<file path="src/rtl/ofmap_writer_pkg.sv">
// Shared widths, types and FSM encoding for the ofmap writeback block.
// W lanes of ACC_W-bit signed accumulators are requantized to N-bit
// unsigned activations and packed into one OWORD_W-bit memory word.
package ofmap_writer_pkg;

  localparam int W       = 8;
  localparam int N       = 4;
  localparam int BG      = 4;
  localparam int ACC_W   = 2*N + BG;
  localparam int AW      = 12;
  localparam int CW      = 12;
  localparam int SW      = 4;
  localparam int OWORD_W = W*N;

  typedef logic signed [ACC_W-1:0] acc_t;
  typedef logic [N-1:0]            act_t;

  typedef enum logic [1:0] {IDLE, RUN, FLUSH, DONE} ofw_state_t;

endpackage

</file>
<file path="src/rtl/ofmap_writer_if.sv">
// Beat input stream plus request/grant memory write port of the writer.
//   in_valid/in_ready/in_data : accumulator beats from the array
//   mem_req/mem_gnt           : write handshake, word retires on req&&gnt
//   mem_addr/mem_wdata        : write address and packed activation word
// master = upstream array + memory side, slave = ofmap_writer.
interface ofmap_writer_if;
  import ofmap_writer_pkg::*;

  logic                   in_valid;
  logic                   in_ready;
  logic [W*ACC_W-1:0]     in_data;
  logic                   mem_req;
  logic                   mem_gnt;
  logic [AW-1:0]          mem_addr;
  logic [OWORD_W-1:0]     mem_wdata;

  modport master (
    output in_valid, in_data, mem_gnt,
    input  in_ready, mem_req, mem_addr, mem_wdata
  );

  modport slave (
    input  in_valid, in_data, mem_gnt,
    output in_ready, mem_req, mem_addr, mem_wdata
  );
endinterface

</file>
<file path="src/rtl/ofmap_writer_requant_lane.sv">
// One lane of requantization: round-half-up, arithmetic right shift,
// ReLU and saturation to N unsigned bits. Purely combinational.
//   acc   : signed accumulator
//   shift : right-shift amount (0 = pass through)
//   q     : unsigned N-bit activation
module requant_lane
  import ofmap_writer_pkg::*;
(
  input  acc_t          acc,
  input  logic [SW-1:0] shift,
  output act_t          q
);

  localparam logic [SW-1:0]        SH_ONE  = {{(SW-1){1'b0}}, 1'b1};
  localparam logic signed [ACC_W:0] ONE_EXT = {{ACC_W{1'b0}}, 1'b1};

  // One extra bit keeps acc + rounding constant from wrapping.
  logic signed [ACC_W:0] ext;
  logic signed [ACC_W:0] rnd;
  logic signed [ACC_W:0] sum;
  logic signed [ACC_W:0] t;

  always_comb begin
    ext = {acc[ACC_W-1], acc};
    rnd = '0;
    if (shift != '0) rnd = ONE_EXT << (shift - SH_ONE);
    sum = ext + rnd;
    t   = sum >>> shift;
    if (t[ACC_W])
      q = '0;
    else if (|t[ACC_W-1:N])
      q = '1;
    else
      q = t[N-1:0];
  end

endmodule

</file>
<file path="src/rtl/ofmap_writer.sv">
// Writeback end of the NPU datapath. Accepts W-lane accumulator beats,
// requantizes them, packs each beat into one word and writes the words to
// consecutive addresses starting at cfg_base through a 2-entry FIFO.
//   clk, rst             : clock, synchronous active-high reset
//   start, cfg_*         : job launch pulse and job configuration
//   busy, done           : job active, one-cycle end-of-job pulse
//   bus (slave)          : beat stream in, memory write port out
//
// state | meaning
// IDLE  | waiting for start
// RUN   | accepting beats until cfg_words have been taken
// FLUSH | draining the FIFO until cfg_words have been granted
// DONE  | one-cycle done pulse
module ofmap_writer
  import ofmap_writer_pkg::*;
(
  input  logic           clk,
  input  logic           rst,
  input  logic           start,
  input  logic [AW-1:0]  cfg_base,
  input  logic [CW-1:0]  cfg_words,
  input  logic [SW-1:0]  cfg_shift,
  output logic           busy,
  output logic           done,
  ofmap_writer_if.slave  bus
);

  ofw_state_t state, state_nxt;

  logic [AW-1:0] base_q;
  logic [CW-1:0] words_q;
  logic [SW-1:0] shift_q;
  logic [CW-1:0] acc_cnt, wr_cnt;
  logic [CW-1:0] acc_cnt_nxt, wr_cnt_nxt;

  logic [AW-1:0]      fifo_addr [2];
  logic [OWORD_W-1:0] fifo_data [2];
  logic               wr_ptr, rd_ptr;
  logic [1:0]         count;
  logic               full, empty, push, pop, in_ready;
  logic [OWORD_W-1:0] packed_word;

  for (genvar i = 0; i < W; i++) begin : g_lane
    requant_lane u_lane (
      .acc   (bus.in_data[i*ACC_W +: ACC_W]),
      .shift (shift_q),
      .q     (packed_word[i*N +: N])
    );
  end

  assign full     = (count == 2'd2);
  assign empty    = (count == 2'd0);
  // Ready uses the current full flag, so push never meets a full FIFO.
  assign in_ready = (state == RUN) && (acc_cnt < words_q) && !full;
  assign push     = bus.in_valid && in_ready;
  assign pop      = !empty && bus.mem_gnt;

  assign acc_cnt_nxt = acc_cnt + {{(CW-1){1'b0}}, push};
  assign wr_cnt_nxt  = wr_cnt  + {{(CW-1){1'b0}}, pop};

  assign bus.in_ready  = in_ready;
  assign bus.mem_req   = !empty;
  assign bus.mem_addr  = fifo_addr[rd_ptr];
  assign bus.mem_wdata = fifo_data[rd_ptr];
  assign busy          = (state != IDLE);
  assign done          = (state == DONE);

  // Transitions look at the post-edge counts so done lands the cycle
  // after the final grant.
  always_comb begin
    state_nxt = state;
    case (state)
      IDLE:  if (start) state_nxt = (cfg_words == '0) ? DONE : RUN;
      RUN:   if (acc_cnt_nxt == words_q) state_nxt = FLUSH;
      FLUSH: if (wr_cnt_nxt == words_q) state_nxt = DONE;
      DONE:  state_nxt = IDLE;
      default: state_nxt = IDLE;
    endcase
  end

  always_ff @(posedge clk) begin
    if (rst) begin
      state   <= IDLE;
      base_q  <= '0;
      words_q <= '0;
      shift_q <= '0;
      acc_cnt <= '0;
      wr_cnt  <= '0;
      wr_ptr  <= 1'b0;
      rd_ptr  <= 1'b0;
      count   <= 2'd0;
      for (int i = 0; i < 2; i++) begin
        fifo_addr[i] <= '0;
        fifo_data[i] <= '0;
      end
    end else begin
      state <= state_nxt;
      if (state == IDLE && start) begin
        base_q  <= cfg_base;
        words_q <= cfg_words;
        shift_q <= cfg_shift;
        acc_cnt <= '0;
        wr_cnt  <= '0;
      end else begin
        acc_cnt <= acc_cnt_nxt;
        wr_cnt  <= wr_cnt_nxt;
      end
      if (push) begin
        fifo_addr[wr_ptr] <= base_q + acc_cnt[AW-1:0];
        fifo_data[wr_ptr] <= packed_word;
        wr_ptr            <= ~wr_ptr;
      end
      if (pop) rd_ptr <= ~rd_ptr;
      case ({push, pop})
        2'b10:   count <= count + 2'd1;
        2'b01:   count <= count - 2'd1;
        default: count <= count;
      endcase
    end
  end

endmodule

</file>
<file path="src/flat_wrapper.sv">
// flat-port wrapper written by rule: the top's interface ports become plain ports
module ofmap_writer_flat import ofmap_writer_pkg::*;
  (clk, rst, start, cfg_base, cfg_words, cfg_shift, busy, done, bus_in_valid, bus_in_data, bus_mem_gnt, bus_in_ready, bus_mem_req, bus_mem_addr, bus_mem_wdata);
  ofmap_writer_if bus_i ();
  input  logic clk;
  input  logic rst;
  input  logic start;
  input  logic [AW-1:0] cfg_base;
  input  logic [CW-1:0] cfg_words;
  input  logic [SW-1:0] cfg_shift;
  output logic busy;
  output logic done;
  input wire logic [$bits(bus_i.in_valid)-1:0] bus_in_valid;
  input wire logic [$bits(bus_i.in_data)-1:0] bus_in_data;
  input wire logic [$bits(bus_i.mem_gnt)-1:0] bus_mem_gnt;
  output wire logic [$bits(bus_i.in_ready)-1:0] bus_in_ready;
  output wire logic [$bits(bus_i.mem_req)-1:0] bus_mem_req;
  output wire logic [$bits(bus_i.mem_addr)-1:0] bus_mem_addr;
  output wire logic [$bits(bus_i.mem_wdata)-1:0] bus_mem_wdata;
  assign bus_i.in_valid = bus_in_valid;
  assign bus_i.in_data = bus_in_data;
  assign bus_i.mem_gnt = bus_mem_gnt;
  assign bus_in_ready = bus_i.in_ready;
  assign bus_mem_req = bus_i.mem_req;
  assign bus_mem_addr = bus_i.mem_addr;
  assign bus_mem_wdata = bus_i.mem_wdata;
  ofmap_writer u_core (.clk(clk), .rst(rst), .start(start), .cfg_base(cfg_base), .cfg_words(cfg_words), .cfg_shift(cfg_shift), .busy(busy), .done(done), .bus(bus_i));
endmodule
</file>
<file path="config.mk">
export PLATFORM = ihp-sg13g2
export DESIGN_NAME = ofmap_writer_flat
export DESIGN_NICKNAME = d
export VERILOG_FILES = /design/src/rtl/ofmap_writer_pkg.sv /design/src/rtl/ofmap_writer_if.sv /design/src/rtl/ofmap_writer_requant_lane.sv /design/src/rtl/ofmap_writer.sv /design/src/flat_wrapper.sv
export SDC_FILE = /design/constraint.sdc
export NUM_CORES = 1
export LEC_CHECK = 0
export BUFFER_PORTS_ARGS = -buffer_cell sg13g2_buf_2
export CORE_AREA = 17 17 227 313
export DETAILED_ROUTE_END_ITERATION = 7
export DIE_AREA = 0 0 244 330
export MAX_ROUTING_LAYER = Metal4
export PLACE_DENSITY = 0.78
export SLEW_MARGIN = 30
export SYNTH_ARGS = -nofsm -noshare
export SYNTH_HDL_FRONTEND = slang
export SYNTH_SLANG_ARGS = --single-unit
</file>
<file path="constraint.sdc">
create_clock -name clk -period 2.5 [get_ports clk]
set_clock_uncertainty 0.1 [all_clocks]
set_input_delay 0.375 -clock clk [delete_from_list [all_inputs] [get_ports clk]]
set_output_delay 0.375 -clock clk [all_outputs]
set_load 0.05 [all_outputs]
</file>
# --- Word level (Yosys, flattened, before mapping) ---
# Memory sizes are Yosys's and may differ from the RTL's. A register that Yosys moved wholly into a read port is not among the register bits.
# Cells that the tools add are included.
# Widths: inputs -> output; s select.
word_totals:
  ram_bits: 88
  n_memories: 2
  register_bits: 58
  output_inout_bits: 48
  inputBits: 129
  elab_cells: 111
mem_list:
  columns: ["name", "depth", "word_bits", "read_ports", "rd_clocked_by_memory_dff", "write_ports", "line_no", "text"]
  rows:
  - ["u_core.fifo_data", 2, 32, 1, 1, 2, "ofmap_writer.sv:37", "logic [OWORD_W-1:0] fifo_data [2];"]
  - ["u_core.fifo_addr", 2, 12, 1, 1, 2, "ofmap_writer.sv:36", "logic [AW-1:0] fifo_addr [2];"]
classes:
  magnitude_cmp: 1
  bitwise_logic: 2
  reduce_logical: 25
  muxes: 38
  shifts: 9
  n_addsub: 14
  eq_ne: 11
ops:
  columns: ["op", "n"]
  rows:
  - ["$add 12x13->13", 8]
  - ["$sshr 13x4->13", 8]
  - ["$mux 4", 16]
  - ["$reduce_or 8->1", 8]
  - ["$mux 32", 1]
  - ["$reduce_or 32->1", 1]
  - ["$add 12x1->12", 2]
  - ["$eq 12x12->1", 2]
  - ["$mux 1", 13]
  - ["$mux 13", 1]
  - ["$shl 1x4->13 const A", 1]
  - ["$add 12x12->12", 1]
  - ["$logic_not 12->1", 1]
  - ["$lt 12x12->1", 1]
  - ["$mux 12", 1]
  - ["$reduce_or 12->1", 1]
  - ["$eq 2x2->1 const B", 4]
  - ["$mux 2", 4]
  - ["$pmux 2 s4", 1]
  - ["$logic_and 1x1->1", 5]
  - ["$eq 2x1->1 const B", 2]
  - ["$logic_not 2->1", 2]
  - ["$ne 2x2->1 const B", 2]
  - ["$pmux 2 s2", 1]
  - ["other kinds (10)", 13]

# --- Longest topological paths before layout ---
# Gate-level depths: netlist (run 1).
logic_depth:
  depth_word: 9
  mapped_depth: 19
  depth_no_buf: 11

# --- Hierarchy ---
# Synthesis (run 1) repeated with hierarchy kept, for this count alone.
unflattened:
  hier_cells: 2757
  area_unflattened_um2: 32724.3
modules_own_cells:
  columns: ["mod", "cells_per_inst", "seq_area_each_um2", "n_inst", "area_per_inst_um2"]
  rows:
  - ["requant_lane", 229, 0.0, 8, 2275.0]
  - ["ofmap_writer", 925, 7201.4, 1, 14524.1]

# --- Least setup slack after synthesis (run 1) ---
# OpenSTA, ideal clock, no wires.
synth_path:
  kind: "input port to flip-flop"
  from: "input bus_in_data[4]"
  to: "memory u_core.fifo_data[1][1] (netlist name)"
  t_required_ps: 2275
  t_arrival_ps: 2113
  n_path_buf: 3
  stages: 14
  slack_ps: 162
  setup_ps: 125
  cell_sequence: "buf_1 > mux2_1 > and3_2 > a221oi_1 > buf_1 > or4_1 > buf_4 > a221oi_1 > mux2_1 > nor4_1 > a21oi_1 > nand2b_1 > nor4_2 > o21ai_1"
synth_rtl:
  columns: ["element", "line_no", "text"]
  rows:
  - ["from (decl)", "flat_wrapper.sv:14", "input wire logic [$bits(bus_i.in_data)-1:0] bus_in_data;"]
  - ["to (decl)", "ofmap_writer.sv:37", null]

==> run summary, run 1 <==
The share of the cycle needed by the critical path after routing is 102%. For this run, the slowest stage of the critical path takes 0.22 ns. Setup violations remaining at the end of the flow were counted as 19. Pin placement for this block handled 177 I/O pins. The sum of net half-perimeters after detailed placement is 93600 µm. The cell total after placement is 3605.

Of the cells placed in the final design, the portion with a size suffix greater than 1 is 14.7%. The cell row count came out at 77. The final worst hold slack is 0.156 ns. Sequential cells burn 33.7% of the power. The number of antenna violations at the first check in global routing was 0. The non-filler instance count after layout came out at 3791.

The wire length of the first global-routing pass came out at 173000 µm. The worst-case headroom to the max-slew limit came out at 81.8%. The count of buffers added on input and output ports is 176. The horizontal extent of the die came out at 244 µm. The remaining routing DRC violations is 0. The arrival time of data at the critical path endpoint came out at 2.62 ns. TritonCTS built the clock tree.

Of all nets on the critical path, the largest fanout is 7. The number of H-tree levels is 5. The clock-pin slew reported for the worst setup and hold paths after clock tree synthesis came out at 0.02 ns. The leakage power figure came out at 1330 nW. The largest vdd supply drop came out at 6.66 mV. The pin count of the biggest net entering global routing is 17. The final reports fail on fanout limit, setup timing. Traced cell by cell, the critical path runs through buf_2 -> nor2b_2 -> buf_8 -> and3_1 -> a221oi_1 -> buf_2 -> o21ai_1 -> a21oi_1 -> nor4_2 -> buf_2 -> and2_1 -> and4_2 -> o21ai_1 -> buf_2 -> a221oi_1 -> buf_2 -> o21ai_1.

The tightest min-delay check is of the in -> reg type. The number of clock buffers inserted by TritonCTS is 49. The synthesized design devotes to its leading area cell type 19.8% of total area. The fmax is 392 MHz. The buffer levels on the longest clock path came out at 3.

Synthesis instantiated 41 different standard cells from the library. The overflow left after global routing came out at 0. The internal power component came out at 7.28 mW. The wire length per cell is 31.1 µm. The average footprint of a synthesized cell is 11.9 µm². The worst setup path is of the reg -> reg kind. The number of clock sinks is 147.

The post-layout worst setup margin came out at -0.0480 ns. The proportion of power drawn by combinational gates came out at 27.5%. The final wirelength came out at 118000 µm. Synthesis produced 3053 cells.

Net switching is 27.6% of the power. The diode insertion count for antenna repair is 0. After synthesis the cells add up to 0.0364 mm². The worst setup path is captured at a register.

The number of vias after detailed routing is 26830. The final hold violation count came out at 0. The total power density per cell area is 227 mW/mm². In this run, synthesis produced a sequential element count of 147. The worst slack after detailed placement is -0.235 ns. The run finished, with violations left. The first-pass iteration count of the detailed router is 5.

Of the synthesized area, sequential elements account for 19.8%. The net switching component of the power came out at 2.78 mW. At the end of routability-driven placement, the weighted congestion stood at 0.813. The relative contribution of the clock network to total power came out at 38.9%. The total routing usage reported by global routing is 25.6%.

The number of slew-limit violations in the final report is 0. The library cell contributing the largest single delay on the critical path is sg13g2_dfrbpq_2. The vertical die dimension came out at 330 µm.

Setup repair after global routing could not meet its margin everywhere. The library cell used most frequently in the layout, excluding fill and tap cells, is sg13g2_buf_1. After clock tree synthesis, the flow added hold-fix buffers numbering 0. The filler cells instantiated in the layout total 2925. Max-cap violations in this run came to 0. The via-per-instance ratio is 7.08. The post-route antenna net violation count is 0. The latest clock arrival within the worst-skew pair is 0.29 ns. The cell type with the highest aggregate area in the netlist is sg13g2_dfrbpq_1. For this run, the number of Yosys warnings is 1. The detailed router's first-iteration violation count is 3414. The top cell types in the final layout, fill and taps aside, are 572 x sg13g2_buf_1, 359 x sg13g2_nand2_1, 308 x sg13g2_buf_2. The number of nets at the end of the flow is 3909. For the pin with the worst max-slew slack, the measured transition is 0.455 ns.

The most numerous cell type found on the critical path is sg13g2_buf_2. The core region is 0.0609 mm². Ranked by total cell area, the synthesized netlist is headed by sg13g2_dfrbpq_1 20%, sg13g2_nand2_1 7.2%, sg13g2_o21ai_1 7.2%, sg13g2_a21oi_1 5.4%, sg13g2_mux2_1 5.0%. The number of global-route vias before repair was 23486. The max-fanout violation count is 1. The cell sitting at the root of the clock tree is a sg13g2_buf_16. The total negative setup slack came out at -0.405 ns.

For this run, the leading register cell type out of synthesis is sg13g2_dfrbpq_1. STA classifies the critical path startpoint as a register. The die area came out at 0.0805 mm².

From synthesis to final layout, the design area changed by 21.8%. For the worst setup path, the data required time is 2.57 ns. The starting density of the core came out at 59.8%. After layout, the minimum clock period comes to 2.55 ns. The number of well-tap cells placed is 0.
-- per-layer routing --
layer,track usage [%],vias to the layer above,wire [µm]
Metal1,-,11981,-
Metal2,48.1,11894,51300
Metal3,23.3,2955,42000
Metal4,6.11,0,24400
Metal5,-,-,0
-- area by class of cell --
type                    instances  area (µm²)  area share (%)
clock buffers                  49        2220            5.01
inverters                      81         452            1.02
flip-flops and latches        147        7210            16.3
repair buffers                959        8440            19.0
clock inverters                13        70.8           0.160
multi-input cells            2395       24900            56.1
tie cells                     147        1070            2.41
-- cells by family (layout without fill, tap and decap cells) --
kind of cell | Yosys count | count (layout) | synth area share [%]
AO/OA/AOI/OAI | 778 | 778 | 22.2
XOR/XNOR | 154 | 154 | 6.14
buffers and inverters | 510 | 1102 | 12.8
flip-flops | 147 | 147 | 19.8
multiplexers | 105 | 105 | 5.51
other | 1 | 147 | 0.0199
AND/OR/NAND/NOR | 1358 | 1358 | 33.6
-- path summary, 6_finish.rpt --
| path | cells after the start | to | startpoint | slack [ns] |
|---|---|---|---|---|
| worst min register to register | 2 | u_core.fifo_data[1][23] | u_core.fifo_data[1][23] | 0.18 |
| worst max-delay path | 17 | u_core.fifo_data[0][23] | u_core.shift_q[3] | -0.05 |
| worst min-delay path | 3 | u_core.base_q[10] | cfg_base[10] | 0.16 |
| worst max register to register | 17 | u_core.fifo_data[0][23] | u_core.shift_q[3] | -0.05 |
-- what timing repair did --
item / in CTS / in global routing
endpoints found under the hold margin: 0 / 0
gates resized for setup: 15 / 123
setup buffers: 22 / 104
pin swaps: 15 / 118
setup endpoints to repair: 47 / 74
-- synthesized netlist by cell type, types with 41 or more instances --
library cell,count
sg13g2_a21o_1,88
sg13g2_a21oi_1,218
sg13g2_a221oi_1,95
sg13g2_a22oi_1,83
sg13g2_and2_1,94
sg13g2_buf_1,237
sg13g2_buf_2,113
sg13g2_buf_4,48
sg13g2_dfrbpq_1,147
sg13g2_inv_1,79
sg13g2_mux2_1,100
sg13g2_nand2_1,362
sg13g2_nand2b_1,93
sg13g2_nand3_1,132
sg13g2_nand4_1,44
sg13g2_nor2_1,220
sg13g2_nor2b_1,56
sg13g2_nor3_1,84
sg13g2_nor4_1,41
sg13g2_o21ai_1,288
sg13g2_or2_1,51
sg13g2_xnor2_1,113
sg13g2_xor2_1,41
-- per-stage QoR --
step                      utilization (%)  power (mW)  cell area (µm²)
after detailed placement             66.3        5.91            40400
after global routing                 72.8        10.4            44300
after floorplan                         -        5.10            37500
after global placement               66.3        5.85            40400
final                                72.8        10.1            44300
after CTS                            70.6        9.85            43000
-- worst max-delay path: cells and delay by family (launching register included) --
kind	cells	cell delay [ns]
buf+inv	6	0.72
compound gates	6	0.70
simple gates	5	0.69
flops	1	0.22
-- registers in the layout (all words and copies together), names as in the netlist, named ones only --
name,cells
u_core.acc_cnt,12
u_core.base_q,12
u_core.count,2
u_core.fifo_addr,24
u_core.fifo_data,64
u_core.rd_ptr,1
u_core.shift_q,4
u_core.state,2
u_core.words_q,12
u_core.wr_cnt,12
u_core.wr_ptr,1
-- power by group through the flow --
stage          combinational (mW)  sequential (mW)  clock, mW
2_1_floorplan                1.74             3.36          0
3_3_place_gp                 2.45             3.40          0
3_5_place_dp                 2.51             3.40          0
4_1_cts                      2.55             3.38       3.92
5_1_grt                      2.94             3.39       4.03
6_report                     2.76             3.38       3.91
(Power assumes the default switching activity.)
==> run 2, diff against run 1 <==
--- a/config.mk
+++ b/config.mk
@@ -11,6 +11,7 @@
 export DIE_AREA = 0 0 244 330
 export MAX_ROUTING_LAYER = Metal4
 export PLACE_DENSITY = 0.78
+export SETUP_SLACK_MARGIN = 0.02
 export SLEW_MARGIN = 30
 export SYNTH_ARGS = -nofsm -noshare
 export SYNTH_HDL_FRONTEND = slang
==> run summary, run 2 (synthesized netlist as in run 1, its figures left out) <==
The diode insertion count for antenna repair came out at 0. The largest vdd supply drop came out at 5.93 mV. The largest registers in the layout are u_core.fifo_data x64, u_core.fifo_addr x24. STA classifies the critical path startpoint as a register. The number of fillers in the final layout is 2865.

The number of well-tap cells placed came out at 0. The starting density of the core is 59.8%. The core footprint is 0.0609 mm². The worst setup path is of the reg -> reg kind.

The share of the cycle needed by the critical path after routing came out at 103%. Setup repair after global routing could not meet its margin everywhere. The run finished, with violations left.

The library cells used most frequently in the layout, excluding fill and tap cells, are 574 x sg13g2_buf_1, 355 x sg13g2_nand2_1, 310 x sg13g2_buf_2. Setup violations remaining at the end of the flow were counted as 27. Traced cell by cell, the critical path runs through buf_4 -> nor2b_2 -> buf_8 -> buf_8 -> buf_1 -> a221oi_1 -> buf_2 -> nand3b_1 -> buf_4 -> or4_1 -> and4_2 -> nand3_1 -> a22oi_1 -> nand4_1 -> a22oi_1 -> nand3_1 -> a21o_1. The share of cells above drive strength 1 came out at 15.6%.

After clock tree synthesis, the clock-pin slew on the worst setup and hold paths is 0.02 ns. The wire length per cell came out at 31.4 µm. The horizontal extent of the die is 244 µm.

In this run the remaining antenna-violating nets after routing total 0. The transition time at the pin with the least slew margin is 0.480 ns. The first routing iteration left 3475 violations. The sequential cell area is 0.00721 mm². The cell total after placement came out at 3605. The leakage power figure is 1310 nW. Leaving out fill and tap cells, the most frequent cell in the layout is sg13g2_buf_1. The max-fanout violation count is 1. The number of slew-limit violations in the final report is 0.

The total routing usage reported by global routing came out at 25.7%. The number of buffers and inverters on the critical path is 6. Summed over all nets, the half-perimeter wirelength after detailed placement is 93600 µm.

The final layout contains routed wiring with a total length of 120000 µm. The weighted congestion at the end of routability-driven global placement is 0.813. The wire length of the first global-routing pass is 173000 µm. The worst slack after detailed placement is -0.235 ns. The number of clock buffers added by TritonCTS is 49. The slowest stage of the critical path is the sg13g2_a22oi_1 cell. The worst-case headroom to the max-slew limit is 80.8%.

The overflow left after global routing came out at 0. The multi-input logic area came out at 0.0250 mm². In this run the top signal layer used is Metal4.

The final hold violation count came to 0. Data on the critical path is required at its endpoint by 2.59 ns. The number of vias after detailed routing came out at 27272.

The number of buffers added on ports came out at 176. The cell row count is 77. The final reports fail on fanout limit, setup timing. The non-filler instance count after layout is 3814. The family with the most delay on the worst path is simple AND/OR/NAND/NOR gates.

The die area is 0.0805 mm². From bottom edge to top edge, the die measures 330 µm. The via-per-instance ratio is 7.15. Entering global routing, the biggest net connects 17 pins. The remaining routing DRC violations came out at 0.

The number of nets at the end of the flow is 3932. Clock tree synthesis selected as its root buffer the cell sg13g2_buf_16. The Metal3 wire length is 42700 µm. The number of global-route vias before repair is 23503. The total power density per cell area is 226 mW/mm². The peak per-stage delay on the critical path is 0.23 ns. The endpoint type of the worst setup path is a register. The overall power consumption is 10.1 mW. Data on the critical path arrives at its endpoint at 2.68 ns. The post-layout worst setup margin is -0.0875 ns. The routed wire length on Metal4 is 24600 µm. The worst hold path belongs to the class in -> reg. In this run the worst path has a maximum fanout of 8. The total negative setup slack is -1.16 ns. The flip-flop count of the largest register, all copies and words added came out at 64. The boundary pin count came out at 177. The number of antenna violations at the first check in global routing is 0. The largest register by flop count is u_core.fifo_data.

The first-pass iteration count of the detailed router is 8. The count of hold buffers inserted by post-cts repair came out at 0. For the worst-skew pair, the clock arrives at the later sink with an insertion delay of 0.29 ns. After detailed routing, the wire length on Metal2 is 52500 µm. The max-capacitance violation count came out at 0. The number of clock sinks came out at 147. The clock tree from TritonCTS is done. The buffer levels on the longest clock path is 3.

The final critical delay including setup and external delays came out at 2.59 ns. For this run, the top clock speed supported by timing is 386 MHz. The synthesis-to-finish area growth is 23.3%. The number of H-tree levels is 5.
==> run 2: cell types whose count changed in the layout (fill, tap and decap cells not counted), moves of 3 or more <==
cell and change:
sg13g2_buf_4 +8, sg13g2_buf_8 +8, sg13g2_nand2_1 -4, sg13g2_nand2_2 +4
sg13g2_nor3_1 -4, sg13g2_nor3_2 +4, sg13g2_a21oi_1 -3, sg13g2_a21oi_2 +3
sg13g2_buf_16 +3, sg13g2_nor2_1 -3, sg13g2_nor2_2 +3
==> run 2: area by class of cell <==
type,count,share of cell area [%]
tie,147,2.38
clock inverter,13,0.158
clock buffer,49,4.95
timing repair buffer,982,19.8
sequential,147,16.1
inverter,81,1.02
multi-input combinational,2395,55.6
==> run 2: metal layers <==
metal | GRT usage (%) | up-vias
Metal5 | - | -
Metal4 | 6.16 | 0
Metal3 | 23.2 | 3035
Metal2 | 48.3 | 12209
Metal1 | - | 12028
==> run 2: worst paths after layout <==
kind                                  end  slack (ns)  depth (start not counted)                     from
setup / recovery  u_core.fifo_data[1][24]       -0.09                         17        u_core.shift_q[2]
hold / removal          u_core.base_q[10]        0.16                          3             cfg_base[10]
setup reg to reg  u_core.fifo_data[1][24]       -0.09                         17        u_core.shift_q[2]
hold reg to reg   u_core.fifo_data[1][23]        0.18                          2  u_core.fifo_data[1][23]
==> run 2: power breakdown <==
part	internal [mW]	switching [mW]
Clock	2.85	1.06
Combinational	1.14	1.69
Sequential	3.32	0.0622
==> run 2: worst reg2reg max path, stage delays in order, from the launching register on <==
cell	delay, ns
sg13g2_dfrbpq_2	0.22
sg13g2_buf_4	0.15
sg13g2_nor2b_2	0.05
sg13g2_buf_8	0.09
sg13g2_buf_8	0.09
sg13g2_buf_1	0.12
sg13g2_a221oi_1	0.15
sg13g2_buf_2	0.12
sg13g2_nand3b_1	0.08
sg13g2_buf_4	0.11
sg13g2_or4_1	0.09
sg13g2_and4_2	0.22
sg13g2_nand3_1	0.10
sg13g2_a22oi_1	0.13
sg13g2_nand4_1	0.14
sg13g2_a22oi_1	0.23
sg13g2_nand3_1	0.16
sg13g2_a21o_1	0.14
==> run 2: stage by stage <==
stage	utilization [%]	hold WS [ns]	cell area [µm²]
global route	73.7	0.134	44900
CTS	70.7	0.117	43100
finish	73.7	0.155	44900
global placement	66.3	0.172	40400
floorplan	-	0.162	37500
detailed placement	66.3	0.178	40400
==> run 2: what timing repair did <==
| item | in CTS | in global routing |
|---|---|---|
| setup endpoints to repair | 51 | 77 |
| resized for setup | 21 | 175 |
| setup buffers | 29 | 123 |
| pin swaps | 27 | 140 |
==> run 3, diff against run 2 <==
--- a/config.mk
+++ b/config.mk
@@ -6,13 +6,14 @@
 export NUM_CORES = 1
 export LEC_CHECK = 0
 export BUFFER_PORTS_ARGS = -buffer_cell sg13g2_buf_2
-export CORE_AREA = 17 17 227 313
+export CORE_AREA = 17 17 216 298
 export DETAILED_ROUTE_END_ITERATION = 7
-export DIE_AREA = 0 0 244 330
+export DIE_AREA = 0 0 233 315
 export MAX_ROUTING_LAYER = Metal4
 export PLACE_DENSITY = 0.78
 export SETUP_SLACK_MARGIN = 0.02
 export SLEW_MARGIN = 30
 export SYNTH_ARGS = -nofsm -noshare
 export SYNTH_HDL_FRONTEND = slang
+export SYNTH_HIERARCHICAL = 1
 export SYNTH_SLANG_ARGS = --single-unit
==> run summary, run 3 <==
The flow ran to the end, but the final reports show violations. The final reports fail on fanout limit. The max-capacitance violation count came out at 0.

The clock period could shrink to 2.49 ns. The share of the cycle needed by the critical path after routing is 99.7%. In the post-synthesis netlist, the cell with the most instances is sg13g2_nand2_1. After floorplanning, the core was divided into 73 placement rows.

Summed over all cells, the static leakage comes to 1100 nW. The number of antenna violations at the first check in global routing is 0. The critical path in this run is classified as reg -> reg.

The number of vias after detailed routing is 23462. Buffers inserted to repair hold after CTS numbered 0. The buffer levels on the longest clock path came out at 3. Ranked by flip-flop count, first place goes to u_core/fifo_data. The clock drives 147 sinks.

The share of cells above drive strength 1 came out at 14.7%. The die area is 0.0734 mm². The post-layout worst setup margin came out at 0.00640 ns. The number of well-tap cells placed came out at 0. The worst setup path is captured at a register. After detailed routing, no signal wire sits above Metal4. The flip-flop count of the largest register, all copies and words added is 64. The Metal2 routed wirelength after detailed routing is 43400 µm. The portion of synthesized cell area occupied by the leading cell type came out at 22.0%. For this run, the register share of the synthesized area comes to 22.0%. The clock-pin slew reported for the worst setup and hold paths after clock tree synthesis is 0.03 ns. The wire length per cell came out at 24.8 µm. STA puts the critical path data required time at 2.64 ns. The total power density per cell area is 228 mW/mm². The library cell used most frequently in the layout, excluding fill and tap cells, is sg13g2_buf_1. The number of slew-limit violations in the final report is 0.

The worst slack after detailed placement is -0.149 ns. The total routing usage reported by global routing came out at 20.3%. The number of clock buffers inserted by TritonCTS is 49. The diode insertion count for antenna repair came out at 0. For this design, the slowest cell found on the critical path is sg13g2_nor4_2. The number of H-tree levels came out at 5.

Once the floorplan was initialized, standard cells occupied 59.7% of the core. The final count of negative-setup-slack endpoints came out at 0. The horizontal extent of the die came out at 233 µm.

The multi-input logic area came out at 0.0238 mm². Dividing the detail-routed via count by the number of cells gives 6.67. The number of distinct library cells after synthesis is 39.

VDD sags by at most 16.0 mV. The synthesized netlist occupies a cell area of 0.0327 mm². The utilization after layout came out at 74.6%.

The number of nets at the end of the flow is 3637. The floorplan step set the die height to 315 µm. The family with the most delay on the worst path is compound AO/OA/AOI/OAI gates. Traced cell by cell, the critical path runs through buf_8 -> buf_2 -> buf_8 -> o21ai_1 -> nand2_2 -> a21oi_2 -> buf_1 -> nor4_1 -> nor4_2 -> xnor2_1 -> a221oi_1 -> or4_1 -> a221oi_1 -> buf_2 -> a21oi_2 -> nand2_2 -> a21oi_1.

The average footprint of a synthesized cell is 11.9 µm². The first-pass iteration count of the detailed router came out at 7. STA classifies the critical path startpoint as a register. Counting the fill cells in the layout gives 2714. The path class of the lowest-slack min-delay path is in -> reg. Ranked by instance count, the synthesized netlist is headed by 415 x sg13g2_nand2_1, 305 x sg13g2_a21oi_1, 270 x sg13g2_nor2_1. Counting every instance in the synthesized netlist gives 2757. In the layout the commonest cells are 446 x sg13g2_buf_1, 383 x sg13g2_nand2_1, 264 x sg13g2_nor2_1. During placement, the flow inserted port buffers numbering 176. The critical path contains buffers and inverters numbering 5 combined. The overflow left after global routing came out at 0. The sequential cells in the finished layout cover a total of 0.00721 mm².

The wire length of the first global-routing pass is 132000 µm. The detail route stage leaves a number of antenna-violating nets equal to 0. The max-fanout violation count is 1. The remaining routing DRC violations is 0. The final hold violation count was 0. The number of global-route vias before repair is 20938. The weighted congestion at the end of routability-driven global placement is 0.677. The sum of net half-perimeters after detailed placement is 68600 µm. For this design the top-level I/O count stands at 177. The fmax is 401 MHz. In the final layout, the registers with the most flip-flops are u_core/fifo_data x64, u_core/fifo_addr x24. Hold is met by 0.0788 ns.

TritonCTS built the clock tree. The core region is 0.0548 mm². For the pin with the worst max-slew slack, the measured transition is 0.392 ns.

Setup repair after global routing could not meet its margin everywhere. From synthesis to final layout, the design area changed by 25.0%. The dominant synthesized flop cell is sg13g2_dfrbpq_1. The latest clock arrival within the worst-skew pair is 0.37 ns.

The peak per-stage delay on the critical path is 0.22 ns. Detailed routing placed a total of 32800 µm of wire on Metal3. The detailed router's first-iteration violation count is 2274. The arrival time of data at the critical path endpoint came out at 2.63 ns. The worst pin sits at a relative slew slack of 84.4%. Yosys printed 12 warnings.

After detailed routing, the total wire length is 87300 µm. Power comes to 9.34 mW. After synthesis, the cell types taking the most area are sg13g2_dfrbpq_1 22%, sg13g2_nand2_1 9.2%, sg13g2_a21oi_1 8.5%, sg13g2_o21ai_1 6.8%, sg13g2_nor2_1 6.0%. The total of flip-flops plus latches after synthesis is 147. The cell type with the highest aggregate area in the netlist is sg13g2_dfrbpq_1. The highest net fanout along the worst path came out at 8. The routed wire length on Metal4 is 11100 µm. Clock tree synthesis selected as its root buffer the cell sg13g2_buf_8. Entering global routing, the biggest net connects 17 pins.
-- run 3: changes by cell type after synthesis, moves of 42 or more --
cell	delta
sg13g2_a21oi_1	+87
sg13g2_buf_1	-70
sg13g2_buf_2	-103
sg13g2_nand2_1	+53
sg13g2_nand3_1	-66
sg13g2_nor2_1	+50
sg13g2_o21ai_1	-42
-- run 3: cell families (layout without fill, tap and decap cells) --
family / count (synthesis) / count (layout) / synth area share (%)
muxes: 102 / 102 / 6.14
xor gates and xnor gates: 122 / 122 / 5.41
other: 1 / 147 / 0.0222
buffers and inverters: 299 / 915 / 6.99
DFF: 147 / 147 / 22.0
and+or+nand+nor: 1306 / 1306 / 35.0
AOI/OAI and AO/OA: 780 / 780 / 24.4
-- run 3: layout make-up --
class                           count  share of cell area, %
Multi-Input combinational cell   2310                   58.2
Sequential cell                   147                   17.6
Timing Repair Buffer              755                   16.4
Clock buffer                       49                   3.68
Tie cell                          147                   2.61
Inverter                           98                   1.31
Clock inverter                     13                  0.173
-- run 3: what timing repair did --
item,CTS,global route
setup buffers,32,112
pin swaps,24,139
endpoints found under the setup margin,57,66
gates resized for setup,12,181
gates cloned,0,0
-- run 3: where the power goes --
part	switching (mW)	internal, mW
Clock	0.857	1.91
Sequential	0.0890	3.40
Combinational	1.82	1.27
-- run 3: final timing paths --
kind,startpoint,to,slack [ns],depth (start not counted)
setup / recovery,u_core/shift_q[0],u_core/fifo_data[0][26],0.006,17
hold / removal,cfg_base[2],u_core/base_q[2],0.08,3
setup reg to reg,u_core/shift_q[0],u_core/fifo_data[0][26],0.006,17
hold reg to reg,u_core/fifo_data[1][26],u_core/fifo_data[1][26],0.19,2
-- run 3: worst reg2reg max path, stage by stage (launching register included) --
cell and delay [ns]:
sg13g2_dfrbpq_2 0.19, sg13g2_buf_8 0.09, sg13g2_buf_2 0.10, sg13g2_buf_8 0.09
sg13g2_o21ai_1 0.13, sg13g2_nand2_2 0.11, sg13g2_a21oi_2 0.15, sg13g2_buf_1 0.12
sg13g2_nor4_1 0.06, sg13g2_nor4_2 0.22, sg13g2_xnor2_1 0.14, sg13g2_a221oi_1 0.11
sg13g2_or4_1 0.22, sg13g2_a221oi_1 0.18, sg13g2_buf_2 0.16, sg13g2_a21oi_2 0.09
sg13g2_nand2_2 0.04, sg13g2_a21oi_1 0.07
-- run 3: through the flow --
stage	area, µm²	setup TNS [ns]	cells
finish	40900	0	3519
global route	40900	-4.50	3519
CTS	39200	0	3407
detailed placement	37300	-3.44	3313
global placement	37300	-0.328	3312
floorplan	33800	0	2903
-- run 3: per-layer routing --
layer	global-route usage, %	up-vias
Metal5	-	-
Metal4	2.41	0
Metal3	19.2	1675
Metal2	39.5	10572
Metal1	-	11215
